File: src/rtl/alu_rr_arbiter_if.sv
// Bundle of requester, ALU and response signals for alu_rr_arbiter.
// master = the arbiter, slave = requesters/ALU/response consumer.
interface alu_rr_arbiter_if #(
   parameter int NUM_REQ = 2,
   parameter int ID_W    = (NUM_REQ > 2) ? $clog2(NUM_REQ) : 1
);
   logic [NUM_REQ-1:0]   req_valid;
   logic [NUM_REQ-1:0]   req_ready;
   logic [4*NUM_REQ-1:0] req_a;
   logic [4*NUM_REQ-1:0] req_b;
   logic [4*NUM_REQ-1:0] req_op;
   logic [3:0]           alu_a;
   logic [3:0]           alu_b;
   logic [3:0]           alu_uc;
   logic [3:0]           alu_result;
   logic [3:0]           alu_flags;
   logic                 rsp_valid;
   logic                 rsp_ready;
   logic [ID_W-1:0]      rsp_id;
   logic [3:0]           rsp_result;
   logic [3:0]           rsp_flags;
   logic                 rsp_err;

   modport master (
      input  req_valid, req_a, req_b, req_op, alu_result, alu_flags, rsp_ready,
      output req_ready, alu_a, alu_b, alu_uc, rsp_valid, rsp_id, rsp_result,
             rsp_flags, rsp_err
   );

   modport slave (
      output req_valid, req_a, req_b, req_op, alu_result, alu_flags, rsp_ready,
      input  req_ready, alu_a, alu_b, alu_uc, rsp_valid, rsp_id, rsp_result,
             rsp_flags, rsp_err
   );
endinterface

File: src/rtl/alu_rr_arbiter.sv
// Round-robin arbiter sharing one 4-bit ALU among NUM_REQ requesters, with a tagged response.
// Define ALU_ARB_FIXED_PRIO_EN for fixed lowest-index-wins priority (no rotating pointer).
module alu_rr_arbiter #(
   parameter int NUM_REQ = 2,
   parameter int ID_W    = (NUM_REQ > 2) ? $clog2(NUM_REQ) : 1
) (
   input  logic               clk,
   input  logic               rst,
   alu_rr_arbiter_if.master   bus
);
   typedef enum logic [1:0] {IDLE, EXEC, RESP} state_t;

   state_t             state_q, state_d;
   logic [ID_W-1:0]    base;
   logic [ID_W-1:0]    win;
   logic               found;
   logic [NUM_REQ-1:0] grant;
   logic [3:0]         win_a, win_b, win_op;
   logic [ID_W-1:0]    id_q;
   logic               err_q;
   logic [3:0]         alu_a_q, alu_b_q, alu_uc_q;
   logic               rsp_valid_q, rsp_err_q;
   logic [ID_W-1:0]    rsp_id_q;
   logic [3:0]         rsp_result_q, rsp_flags_q;

`ifdef ALU_ARB_FIXED_PRIO_EN
   assign base = '0;
`else
   logic [ID_W-1:0] rr_ptr_q, rr_ptr_d;

   // Next search starts just past the requester that was last served.
   assign rr_ptr_d = (int'(id_q) == NUM_REQ - 1) ? '0 : id_q + ID_W'(1);

   always_ff @(posedge clk or posedge rst) begin
      if (rst)                                  rr_ptr_q <= '0;
      else if (state_q == RESP && bus.rsp_ready) rr_ptr_q <= rr_ptr_d;
   end

   assign base = rr_ptr_q;
`endif

   always_comb begin
      found = 1'b0;
      win   = '0;
      for (int k = 0; k < NUM_REQ; k++) begin
         if (!found && bus.req_valid[(int'(base) + k) % NUM_REQ]) begin
            found = 1'b1;
            win   = ID_W'((int'(base) + k) % NUM_REQ);
         end
      end
   end

   assign win_a  = bus.req_a[4*int'(win) +: 4];
   assign win_b  = bus.req_b[4*int'(win) +: 4];
   assign win_op = bus.req_op[4*int'(win) +: 4];

   always_comb begin
      state_d = state_q;
      grant   = '0;
      case (state_q)
         IDLE: if (found) begin
            grant[win] = 1'b1;
            state_d    = EXEC;
         end
         EXEC: state_d = RESP;
         RESP: if (bus.rsp_ready) state_d = IDLE;
         default: state_d = IDLE;
      endcase
   end

   always_ff @(posedge clk or posedge rst) begin
      if (rst) begin
         state_q      <= IDLE;
         id_q         <= '0;
         err_q        <= 1'b0;
         alu_a_q      <= '0;
         alu_b_q      <= '0;
         alu_uc_q     <= '0;
         rsp_valid_q  <= 1'b0;
         rsp_id_q     <= '0;
         rsp_result_q <= '0;
         rsp_flags_q  <= '0;
         rsp_err_q    <= 1'b0;
      end else begin
         state_q <= state_d;
         case (state_q)
            IDLE: if (found) begin
               alu_a_q  <= win_a;
               alu_b_q  <= win_b;
               alu_uc_q <= win_op;
               id_q     <= win;
               err_q    <= (win_op > 4'd6);
            end
            // Illegal opcodes return zeros regardless of what the ALU produced.
            EXEC: begin
               rsp_result_q <= err_q ? 4'd0 : bus.alu_result;
               rsp_flags_q  <= err_q ? 4'd0 : bus.alu_flags;
               rsp_err_q    <= err_q;
               rsp_id_q     <= id_q;
               rsp_valid_q  <= 1'b1;
            end
            RESP: if (bus.rsp_ready) rsp_valid_q <= 1'b0;
            default: ;
         endcase
      end
   end

   assign bus.req_ready  = grant;
   assign bus.alu_a      = alu_a_q;
   assign bus.alu_b      = alu_b_q;
   assign bus.alu_uc     = alu_uc_q;
   assign bus.rsp_valid  = rsp_valid_q;
   assign bus.rsp_id     = rsp_id_q;
   assign bus.rsp_result = rsp_result_q;
   assign bus.rsp_flags  = rsp_flags_q;
   assign bus.rsp_err    = rsp_err_q;
endmodule

File: src/flat_wrapper.sv
// flat-port wrapper written by rule: the top's interface ports become plain ports
module alu_rr_arbiter_flat 
#(
   parameter int NUM_REQ = 2,
   parameter int ID_W    = (NUM_REQ > 2) ? $clog2(NUM_REQ) : 1
)
  (clk, rst, bus_req_valid, bus_req_a, bus_req_b, bus_req_op, bus_alu_result, bus_alu_flags, bus_rsp_ready, bus_req_ready, bus_alu_a, bus_alu_b, bus_alu_uc, bus_rsp_valid, bus_rsp_id, bus_rsp_result, bus_rsp_flags, bus_rsp_err);
  alu_rr_arbiter_if #(.NUM_REQ(NUM_REQ), .ID_W(ID_W)) bus_i ();
  input  logic clk;
  input  logic rst;
  input wire logic [$bits(bus_i.req_valid)-1:0] bus_req_valid;
  input wire logic [$bits(bus_i.req_a)-1:0] bus_req_a;
  input wire logic [$bits(bus_i.req_b)-1:0] bus_req_b;
  input wire logic [$bits(bus_i.req_op)-1:0] bus_req_op;
  input wire logic [$bits(bus_i.alu_result)-1:0] bus_alu_result;
  input wire logic [$bits(bus_i.alu_flags)-1:0] bus_alu_flags;
  input wire logic [$bits(bus_i.rsp_ready)-1:0] bus_rsp_ready;
  output wire logic [$bits(bus_i.req_ready)-1:0] bus_req_ready;
  output wire logic [$bits(bus_i.alu_a)-1:0] bus_alu_a;
  output wire logic [$bits(bus_i.alu_b)-1:0] bus_alu_b;
  output wire logic [$bits(bus_i.alu_uc)-1:0] bus_alu_uc;
  output wire logic [$bits(bus_i.rsp_valid)-1:0] bus_rsp_valid;
  output wire logic [$bits(bus_i.rsp_id)-1:0] bus_rsp_id;
  output wire logic [$bits(bus_i.rsp_result)-1:0] bus_rsp_result;
  output wire logic [$bits(bus_i.rsp_flags)-1:0] bus_rsp_flags;
  output wire logic [$bits(bus_i.rsp_err)-1:0] bus_rsp_err;
  assign bus_i.req_valid = bus_req_valid;
  assign bus_i.req_a = bus_req_a;
  assign bus_i.req_b = bus_req_b;
  assign bus_i.req_op = bus_req_op;
  assign bus_i.alu_result = bus_alu_result;
  assign bus_i.alu_flags = bus_alu_flags;
  assign bus_i.rsp_ready = bus_rsp_ready;
  assign bus_req_ready = bus_i.req_ready;
  assign bus_alu_a = bus_i.alu_a;
  assign bus_alu_b = bus_i.alu_b;
  assign bus_alu_uc = bus_i.alu_uc;
  assign bus_rsp_valid = bus_i.rsp_valid;
  assign bus_rsp_id = bus_i.rsp_id;
  assign bus_rsp_result = bus_i.rsp_result;
  assign bus_rsp_flags = bus_i.rsp_flags;
  assign bus_rsp_err = bus_i.rsp_err;
  alu_rr_arbiter #(.NUM_REQ(NUM_REQ), .ID_W(ID_W)) u_core (.clk(clk), .rst(rst), .bus(bus_i));
endmodule
File: config.mk
export PLATFORM = asap7
export DESIGN_NAME = alu_rr_arbiter_flat
export DESIGN_NICKNAME = d
export VERILOG_FILES = /design/src/rtl/alu_rr_arbiter_if.sv /design/src/rtl/alu_rr_arbiter.sv /design/src/flat_wrapper.sv
export SDC_FILE = /design/constraint.sdc
export NUM_CORES = 1
export LEC_CHECK = 0
export ABC_AREA = 1
export BUFFER_PORTS_ARGS = -buffer_cell BUFx2_ASAP7_75t_R
export CORE_UTILIZATION = 45
export CORNER = TC
export CTS_CLUSTER_SIZE = 14
export DETAILED_ROUTE_END_ITERATION = 16
export PLACE_DENSITY = 0.86
export SYNTH_ARGS = -nofsm -noshare
export SYNTH_HDL_FRONTEND = slang
export SYNTH_SLANG_ARGS = --single-unit
File: constraint.sdc
# times in ps, capacitances in fF
create_clock -name clk -period 200 [get_ports clk]
set_input_delay 40 -clock clk [delete_from_list [all_inputs] [get_ports clk]]
set_output_delay 40 -clock clk [all_outputs]
set_load 10 [all_outputs]
==> metrics.txt, run 1 <==
status=finished with violations; failing checks=setup timing; worst skew pair latency=53 ps; Die Y=8.938 um; Main synth FF type=DFFASRHQNx1; register area share after synthesis=48.99%; Worst setup EP type=output port; Fmax=3908 MHz; fin area=36.92 um2; fin crit period=255.9 ps; max-slew violation count=0; sw power=0.6499 mW; Post-synth ARST share=100.0%; static leakage=29.57 nW; required time of the worst setup path=160 ps; Total Negative Setup Slacks=-256.6 ps; area growth from synthesis to layout=70.39%; top post-synthesis cells by area=DFFASRHQNx1 49%, NAND2x2 13%, INVx1 5.9%; largest net degree at the start of global routing=29; Crit Path Category=reg2out; row count=25; DRT antenna net count=0; GRT overflow=0; Cell Area, Synth=21.67 um2; Die X=8.938 um; Pwr per Cell Area=37,470 mW/mm2; final hold slack=0.7460 ps; final worst setup slack=-55.87 ps; Synth Warn #=1; Routed wire per std cell=1.550 um; Detailed Place HPWL=346.3 um; vias in the first global route=1,779; num ports=62; Non-Filler Instances=342; Syn Inst Count=139; clock buffer depth=2; flops & latches, synth=28; Yosys top cell area share=48.99%; Layout fillers=187; worst min path class=in2reg; Final Hold Vio Count=0; share of cells above drive strength 1=61.64%; actual slew at the worst max-slew pin=85.82 ps; fin nets=330; first-pass GRT wire length=804 um; Vias=1,806; Tcrit/Tclk final=127.9%; DRC viols=0; Cells after DPL=288; final setup violation count=32; Max Clock Skew=5.993 ps; total CTS buffers=3; Sw Ratio=46.98%; initial core utilization=46.44%; sequential share of power=22.8%; core area=46.66 um2; clock share of power=5.9%; maximum VDD drop=7900 uV; RSZ-0062 raised after global routing=yes; max-cap check violation count=0; ANT cells=0; placed cell area=29.55 um2; total die area=79.89 um2; gr usage total=7.955%; Pre-antenna DRT Iters=4; final WL=530 um; post-synth top area cell=DFFASRHQNx1; Worst-path clk slew=48 ps; routed wl M3=273 um; CTS Root Cell=BUFx2; WP data arrival=216 ps; CP Max Fanout=3; M2 wire length=166 um; Rel. slew slack=73.18%; TritonCTS clock tree=built; Mean Syn Cell Area=0.1559 um2; DRT iter0 DRCs=22; Gate power share=71.3%; Routability Congestion=0.5002; startpoint types=flip-flop; Port Buf Inserts=61; Final Power=1.383 mW; CTS sink cnt=28; vias per inst=5.281; Pint=0.7334 mW; post-synth cell types=22; CTS HTree Levels=1; M4 wire len=66 um
-- cell type report --
cell class	count	area (um2)	share of cell area, %
Timing Repair Buffer	125	12.06	32.66
Sequential cell	28	10.61	28.75
Multi-Input combinational cell	74	9.375	25.39
Inverter	32	1.750	4.739
Tap cell	50	1.458	3.949
Tie cell	28	1.225	3.318
Clock buffer	4	0.3937	1.066
Timing Repair inverter	1	0.04374	0.1185
-- stage by stage --
step | utilization, % | worst slack (ps)
global route | 79.13 | -61.14
global placement | 63.34 | -3.618
floorplan | - | -35.93
detailed placement | 63.34 | -6.326
finish | 79.13 | -55.87
CTS | 74.69 | -55.65
-- critical path, cell delays in order (launching register included) --
cell         delay (ps)
DFFASRHQNx1          79
NAND2x2              22
NAND2x2              15
AND2x4               25
BUFx12f              20
-- power by group through the flow --
| stage | combinational (mW) | sequential, mW | clock, mW |
|---|---|---|---|
| detailed placement | 0.704 | 0.315 | 0 |
| global placement | 0.698 | 0.313 | 0 |
| CTS | 0.911 | 0.311 | 0.0816 |
| floorplan | 0.559 | 0.314 | 0 |
| finish | 0.986 | 0.316 | 0.0813 |
| global route | 1.02 | 0.320 | 0.0852 |
-- placed cells by master, fill, tap and decap left out --
master,n
BUFx2,62
BUFx3,36
BUFx6f,28
DFFASRHQNx1,28
TIEHIx1,28
NAND2x2,20
INVx2,18
INVx1,13
AO22x1,8
AOI22x1,8
AO21x1,7
NOR2x2,6
NAND2x1,5
AOI21x1,4
OAI21x1,4
NOR2x1,4
INVx4,2
AND2x2,2
NAND3x1,2
BUFx12f,2
AND3x1,1
AND3x4,1
AND2x4,1
OA21x2,1
BUFx8,1
-- what timing repair did --
action                                  CTS  global route
endpoints found under the setup margin   46            44
pin swaps                                 7            10
setup buffers                            14            13
hold buffers                             16             6
gates cloned                              1             2
gates resized for setup                  96            14
endpoints found under the hold margin    16             6
-- routing by layer --
metal,GRT usage (%),share of wire (%),vias to the layer above
M5,2.967,4.5,0
M7,0,0,-
M2,15.34,31,945
M6,0,0,0
M1,-,-,709
M4,3.830,12,28
M3,16.72,52,124
-- path summary, 6_finish.rpt --
check	from	to	slack (ps)	cells past startpoint
max in group asynchronous	rst	u_core.err_q	160	3
worst max register to register	u_core.base	u_core.bus.alu_a[0]	-17	7
min in group asynchronous	rst	u_core.bus.rsp_result[0]	11	3
worst min-delay path	bus_req_a[1]	u_core.bus.alu_a[1]	0.7	3
worst max-delay path	u_core.base	bus_req_ready[0]	-56	4
worst min register to register	u_core.id_q	u_core.base	69	1
-- flip-flops by register name, summed over array words and instances (netlist names) --
signal	cells
u_core.bus.alu_a	4
u_core.bus.alu_b	4
u_core.bus.alu_uc	4
u_core.bus.rsp_flags	4
u_core.bus.rsp_result	4
u_core.state_q	2
u_core.base	1
u_core.bus.rsp_err	1
u_core.bus.rsp_id	1
u_core.bus.rsp_valid	1
u_core.err_q	1
u_core.id_q	1
-- cell usage after synthesis, types with 4 or more instances --
cell         number
INVx1            29
DFFASRHQNx1      28
NAND2x2          19
NOR2x1            9
AO22x1            8
AOI22x1           8
AO21x1            7
NAND2x1           6
AOI21x1           4
OAI21x1           4
-- cell families (layout without fill, tap and decap cells) --
kind of cell,Yosys count,after routing,synth area share [%]
other cells,1,28,0.2019
flops,28,28,48.99
simple gates,42,42,23.28
buf+inv,36,162,9.690
compound gates,32,32,17.83
(Power assumes the default switching activity.)
==> run 2, diff against run 1 <==
CELL_PAD_IN_SITES_DETAIL_PLACEMENT = 1   (was not set)
CELL_PAD_IN_SITES_GLOBAL_PLACEMENT = 1   (was not set)
CORE_UTILIZATION = 35   (was 45)
PLACE_DENSITY = 0.85   (was 0.86)
==> metrics.txt, run 2 (synthesized netlist as in run 1, its figures left out) <==
largest net degree at the start of global routing=29 (unchanged); TritonCTS clock tree=built; fin nets=330 (unchanged); worst r2r dst=u_core.bus.alu_b[2]; most frequent cells in the layout=63 x BUFx2, 34 x BUFx3, 29 x BUFx6f; CTS Root Cell=BUFx2; share of cells above drive strength 1=61.30% (-0.34 points); most numerous cell on the critical path=NAND2x2; ANT cells=0 (unchanged); initial core utilization=36.60% (-9.8 points); worst min path class=in2async; row count=28 (+12%); worst slack, placed=-18.51 ps (-12.18 ps); fin crit period=260.1 ps (+4.278 ps); Tcrit/Tclk final=130.1% (+2.1 points); Detailed Place HPWL=365.1 um (+5.4%); delay-heaviest family, CP=flip-flops; core area=59.19 um2 (+27%); Vias=1,855 (+2.7%); Worst-path clk slew=51 ps (+3 ps); WP buf/inv=1 (unchanged); CTS HTree Levels=1 (unchanged); Pre-antenna DRT Iters=2 (-2); required time of the worst setup path=160 ps (about the same); clock share of power=5.1% (-0.8 points); sequential share of power=22.9% (about the same); commonest non-fill, non-tap cell in the layout=BUFx2; multi-input logic area=9.404 um2 (+0.31%); max-cap check violation count=0 (unchanged); RSZ-0062 raised after global routing=yes; Non-Filler Instances=348 (+1.8%); WP data arrival=220 ps (+4 ps); Max stage delay cell, worst path=DFFASRHQNx1; Port Buf Inserts=61 (unchanged); Total Negative Setup Slacks=-463.9 ps (-207.3 ps); CP Max Fanout=3 (unchanged); Fmax=3844 MHz (-1.6%); total die area=97.36 um2 (+22%); final WL=595 um (+12%); total CTS buffers=3 (unchanged); Gate power share=72.1% (+0.8 points); Rel. slew slack=72.64% (-0.54 points); vias per inst=5.330 (+0.94%); Sw Ratio=47.48% (+0.50 points); startpoint types=flip-flop; final setup violation count=34 (+6.3%); Critical R2R Launch=u_core.base; Layout fillers=455 (+140%); Cells after DPL=291 (+1.0%); fin area=37.03 um2 (+0.32%); vias in the first global route=1,903 (+7.0%); GRT overflow=0 (unchanged); CTS sink cnt=28 (unchanged); max-slew violation count=0 (unchanged); Pwr per Cell Area=37,200 mW/mm2 (-0.72%); placed cell area=29.41 um2 (-0.49%); final worst setup slack=-60.15 ps (-4.278 ps); final hold slack=6.698 ps (+5.952 ps); worst skew pair latency=53 ps (about the same); status=finished with violations; slowest stage delay, CP=81 ps (+2 ps); failing checks=setup timing; DRC viols=0 (unchanged); Crit Path Category=reg2out; CP cell instances=NAND2x2 > NAND2x2 > AND2x4 > BUFx12f; DRT antenna net count=0 (unchanged); static leakage=29.46 nW (-0.36%); actual slew at the worst max-slew pin=87.56 ps (+1.734 ps); Worst setup EP type=output port; maximum VDD drop=9019 uV (+14%); Pint=0.7235 mW (-1.3%); Routability Congestion=0.5042 (+0.80%); r2r setup slk=-25 ps (-8 ps); area growth from synthesis to layout=70.93%; first-pass GRT wire length=935 um (+16%); num ports=62 (unchanged); Die X=9.867 um (+10%); register area=10.61 um2 (unchanged); sw power=0.6541 mW (+0.64%); Max Clock Skew=5.245 ps (-0.7480 ps); R2R cell count=7 (unchanged); clock buffer depth=2 (unchanged); DRT iter0 DRCs=4 (-82%); Die Y=9.867 um (+10%); Routed wire per std cell=1.710 um (+10%); gr usage total=7.525% (-0.43 points); Final Hold Vio Count=0 (unchanged)
## run 2: cell types whose count changed in the layout (fill, tap and decap cells not counted), moves of 2 or more
cell    previous run  this run
NOR2x1             4         6
AO22x1             8         6
AO22x2             0         2
INVx3              0         3
INVx1             13        15
BUFx3             36        34
NOR2x2             6         4
INVx2             18        15
## run 2: how the worst max path moves through the flow
stage	slack, ps	cells past startpoint	end	startpoint
floorplan	-36	5	u_core.bus.alu_a[0]	u_core.base
global placement	-14	4	bus_req_ready[0]	u_core.state_q[1]
detailed placement	-19	6	u_core.err_q	u_core.state_q[1]
CTS	-64	4	bus_req_ready[0]	u_core.base
global route	-69	4	bus_req_ready[0]	u_core.base
finish	-60	4	bus_req_ready[0]	u_core.base
## run 2: power by group through the flow
stage / clock, mW / combinational (mW) / sequential [mW]
after floorplan: 0 / 0.559 / 0.314
after global placement: 0 / 0.692 / 0.316
after detailed placement: 0 / 0.698 / 0.318
after CTS: 0.0697 / 0.914 / 0.312
after global routing: 0.0755 / 1.03 / 0.319
final: 0.0700 / 0.993 / 0.315
## run 2: final cells by class
cell class / count / share of cell area (%)
timing repair buffer: 125 / 32.68
multi-input combinational: 74 / 25.39
tap: 56 / 4.409
inverter: 32 / 4.606
clock buffer: 3 / 0.5906
timing repair inverter: 1 / 0.1575
clock inverter: 1 / 0.1969
sequential: 28 / 28.66
tie: 28 / 3.307
## run 2: worst min-delay path, stage by stage
cell	delay, ps
BUFx2	15
INVx1	7
BUFx3	41
## run 2: what timing repair did
action	4_1_cts	5_1_grt
hold buffers	24	0
endpoints found under the setup margin	49	46
gates cloned	1	0
setup buffers	16	15
hold endpoints to repair	16	0
pin swaps	11	20
gates resized for setup	98	13
## run 2: metal layers
| layer | wire, um | up-vias | global-route usage, % |
|---|---|---|---|
| M7 | 0 | - | 0 |
| M6 | 0 | 0 | 0 |
| M5 | 27 | 2 | 2.842 |
| M4 | 48 | 27 | 2.604 |
| M3 | 323 | 95 | 16.63 |
| M2 | 196 | 1022 | 14.37 |
| M1 | - | 709 | - |
## run 2: metrics by stage
| step | utilization, % | power, mW |
|---|---|---|
| finish | 62.56 | 1.378 |
| global route | 62.56 | 1.421 |
| CTS | 59.70 | 1.296 |
| detailed placement | 49.68 | 1.015 |
| global placement | 49.68 | 1.008 |
| floorplan | - | 0.8727 |
==> run 3, diff against run 2 <==
HOLD_SLACK_MARGIN = 15.0   (was not set)
==> metrics.txt, run 3 (synthesized netlist as in run 1, its figures left out) <==
status=finished with violations; failing checks=setup timing; Non-Filler Instances=375 (+7.8%); Pwr per Cell Area=36,150 mW/mm2 (-2.8%); CP cell instances=NAND2x2 > NAND2x2 > AND2x4 > BUFx12f; fin nets=357 (+8.2%); ANT cells=0 (unchanged); fin area=39.19 um2 (+5.8%); required time of the worst setup path=160 ps (about the same); core area=59.19 um2 (unchanged); multi-input logic area=9.462 um2 (+0.62%); actual slew at the worst max-slew pin=91.39 ps (+3.833 ps); gr usage total=8.351% (+0.83 points); share of cells above drive strength 1=65.20% (+3.9 points); GRT overflow=0 (unchanged); CTS HTree Levels=1 (unchanged); M4 wire len=62 um (+29%); CTS Root Cell=BUFx2; CTS sink cnt=28 (unchanged); final worst setup slack=-64.98 ps (-4.830 ps); Total Negative Setup Slacks=-590.6 ps (-126.7 ps); area growth from synthesis to layout=80.89%; Routed wire per std cell=1.965 um (+15%); placed cell area=29.41 um2 (unchanged); startpoint types=flip-flop; static leakage=31.67 nW (+7.5%); total CTS buffers=3 (unchanged); fin crit period=265.0 ps (+4.830 ps); Die X=9.867 um (unchanged); commonest non-fill, non-tap cell in the layout=BUFx2; Max stage delay cell, worst path=DFFASRHQNx1; WP buf/inv=1 (unchanged); largest net degree at the start of global routing=29 (unchanged); final WL=737 um (+24%); vias in the first global route=1,986 (+4.4%); Final Hold Vio Count=0 (unchanged); Util after Layout=66.21% (+3.6 points); routed wl M3=417 um (+29%); total die area=97.36 um2 (unchanged); worst skew pair latency=55 ps (+3 ps); most frequent cells in the layout=89 x BUFx2, 33 x BUFx3, 30 x BUFx6f; Tcrit/Tclk final=132.5% (+2.4 points); TritonCTS clock tree=built; Worst setup EP type=output port; Fmax=3774 MHz (-1.8%); Detailed Place HPWL=365.1 um (unchanged); slowest stage delay, CP=82 ps (about the same); CP Max Fanout=3 (unchanged); DRC viols=0 (unchanged); WP data arrival=225 ps (+5 ps); delay-heaviest family, CP=flip-flops; DRT iter0 DRCs=13 (+9); worst slack, placed=-18.51 ps (unchanged); Crit Path Category=reg2out; DRT antenna net count=0 (unchanged); worst min path class=in2reg; Vias=2,008 (+8.2%); Routability Congestion=0.5042 (unchanged); clock buffer depth=2 (unchanged); Cells after DPL=291 (unchanged); max-cap check violation count=0 (unchanged); Rel. slew slack=71.44% (-1.2 points); M2 wire length=220 um (+12%); Port Buf Inserts=61 (unchanged); row count=28 (unchanged); final setup violation count=39 (+15%); num ports=62 (unchanged); Layout fillers=456 (+0.22%); Max Clock Skew=6.576 ps (+1.331 ps); initial core utilization=36.60% (unchanged); Die Y=9.867 um (unchanged); vias per inst=5.355 (+0.45%); Pre-antenna DRT Iters=2 (unchanged); most numerous cell on the critical path=NAND2x2; RSZ-0062 raised after global routing=yes; Worst-path clk slew=54 ps (+2 ps); register area=10.61 um2 (unchanged); maximum VDD drop=9209 uV (+2.1%); max-slew violation count=0 (unchanged); first-pass GRT wire length=1010 um (+8.0%)
==> run 3: cell types whose count changed in the layout (fill, tap and decap cells not counted), sizes merged <==
cell / delta
BUF: +27
==> run 3: layout make-up <==
cell class                 count  share of cell area (%)
multi-input combinational     74                   24.14
clock buffer                   3                  0.5580
timing repair inverter         1                  0.1488
timing repair buffer         152                   36.16
sequential                    28                   27.08
inverter                      32                   4.427
clock inverter                 1                  0.1860
tie                           28                   3.125
tap                           56                   4.167
==> run 3: worst reg2reg max path: cells and delay by family (launching register included) <==
| kind | cells | stage delay, ps |
|---|---|---|
| AND/OR/NAND/NOR | 5 | 95 |
| buffers and inverters | 2 | 43 |
| flip-flops | 1 | 79 |
==> run 3: through the flow <==
| step | power (mW) | hold slack, ps |
|---|---|---|
| global placement | 1.008 | 57.80 |
| global route | 1.455 | 14.55 |
| detailed placement | 1.015 | 57.59 |
| finish | 1.417 | 15.84 |
| floorplan | 0.8727 | 45.07 |
| CTS | 1.300 | 15.00 |
==> run 3: final timing paths <==
kind                         startpoint                       to  slack [ps]  depth (start not counted)
min                        bus_req_a[1]      u_core.bus.alu_a[1]          16                          4
min reg2reg                 u_core.id_q              u_core.base          68                          1
max in group asynchronous           rst        u_core.state_q[0]         143                          4
min in group asynchronous           rst  u_core.bus.rsp_flags[0]          22                          4
max                         u_core.base         bus_req_ready[0]         -65                          4
max reg2reg                 u_core.base      u_core.bus.alu_a[1]         -31                          7
==> run 3: layer usage <==
| layer | up-vias | part of all wire [%] | global-route usage [%] |
|---|---|---|---|
| M7 | - | 0 | 0 |
| M6 | 0 | 0 | 0 |
| M5 | 0 | 5.0 | 3.101 |
| M4 | 31 | 8.4 | 3.100 |
| M3 | 128 | 57 | 19.18 |
| M2 | 1086 | 30 | 14.94 |
| M1 | 763 | - | - |
==> run 3: repair_timing <==
action,in CTS,in global routing
setup endpoints to repair,49,46
setup buffers,16,16
gates resized for setup,98,22
gates cloned,1,2
endpoints found under the hold margin,47,13
hold buffers,36,13
pin swaps,11,15
==> run 3: power breakdown <==
part	total [mW]	internal (mW)	switching (mW)
Combinational	1.03	0.451	0.576
Sequential	0.318	0.270	0.0483
Clock	0.0721	0.0180	0.0541
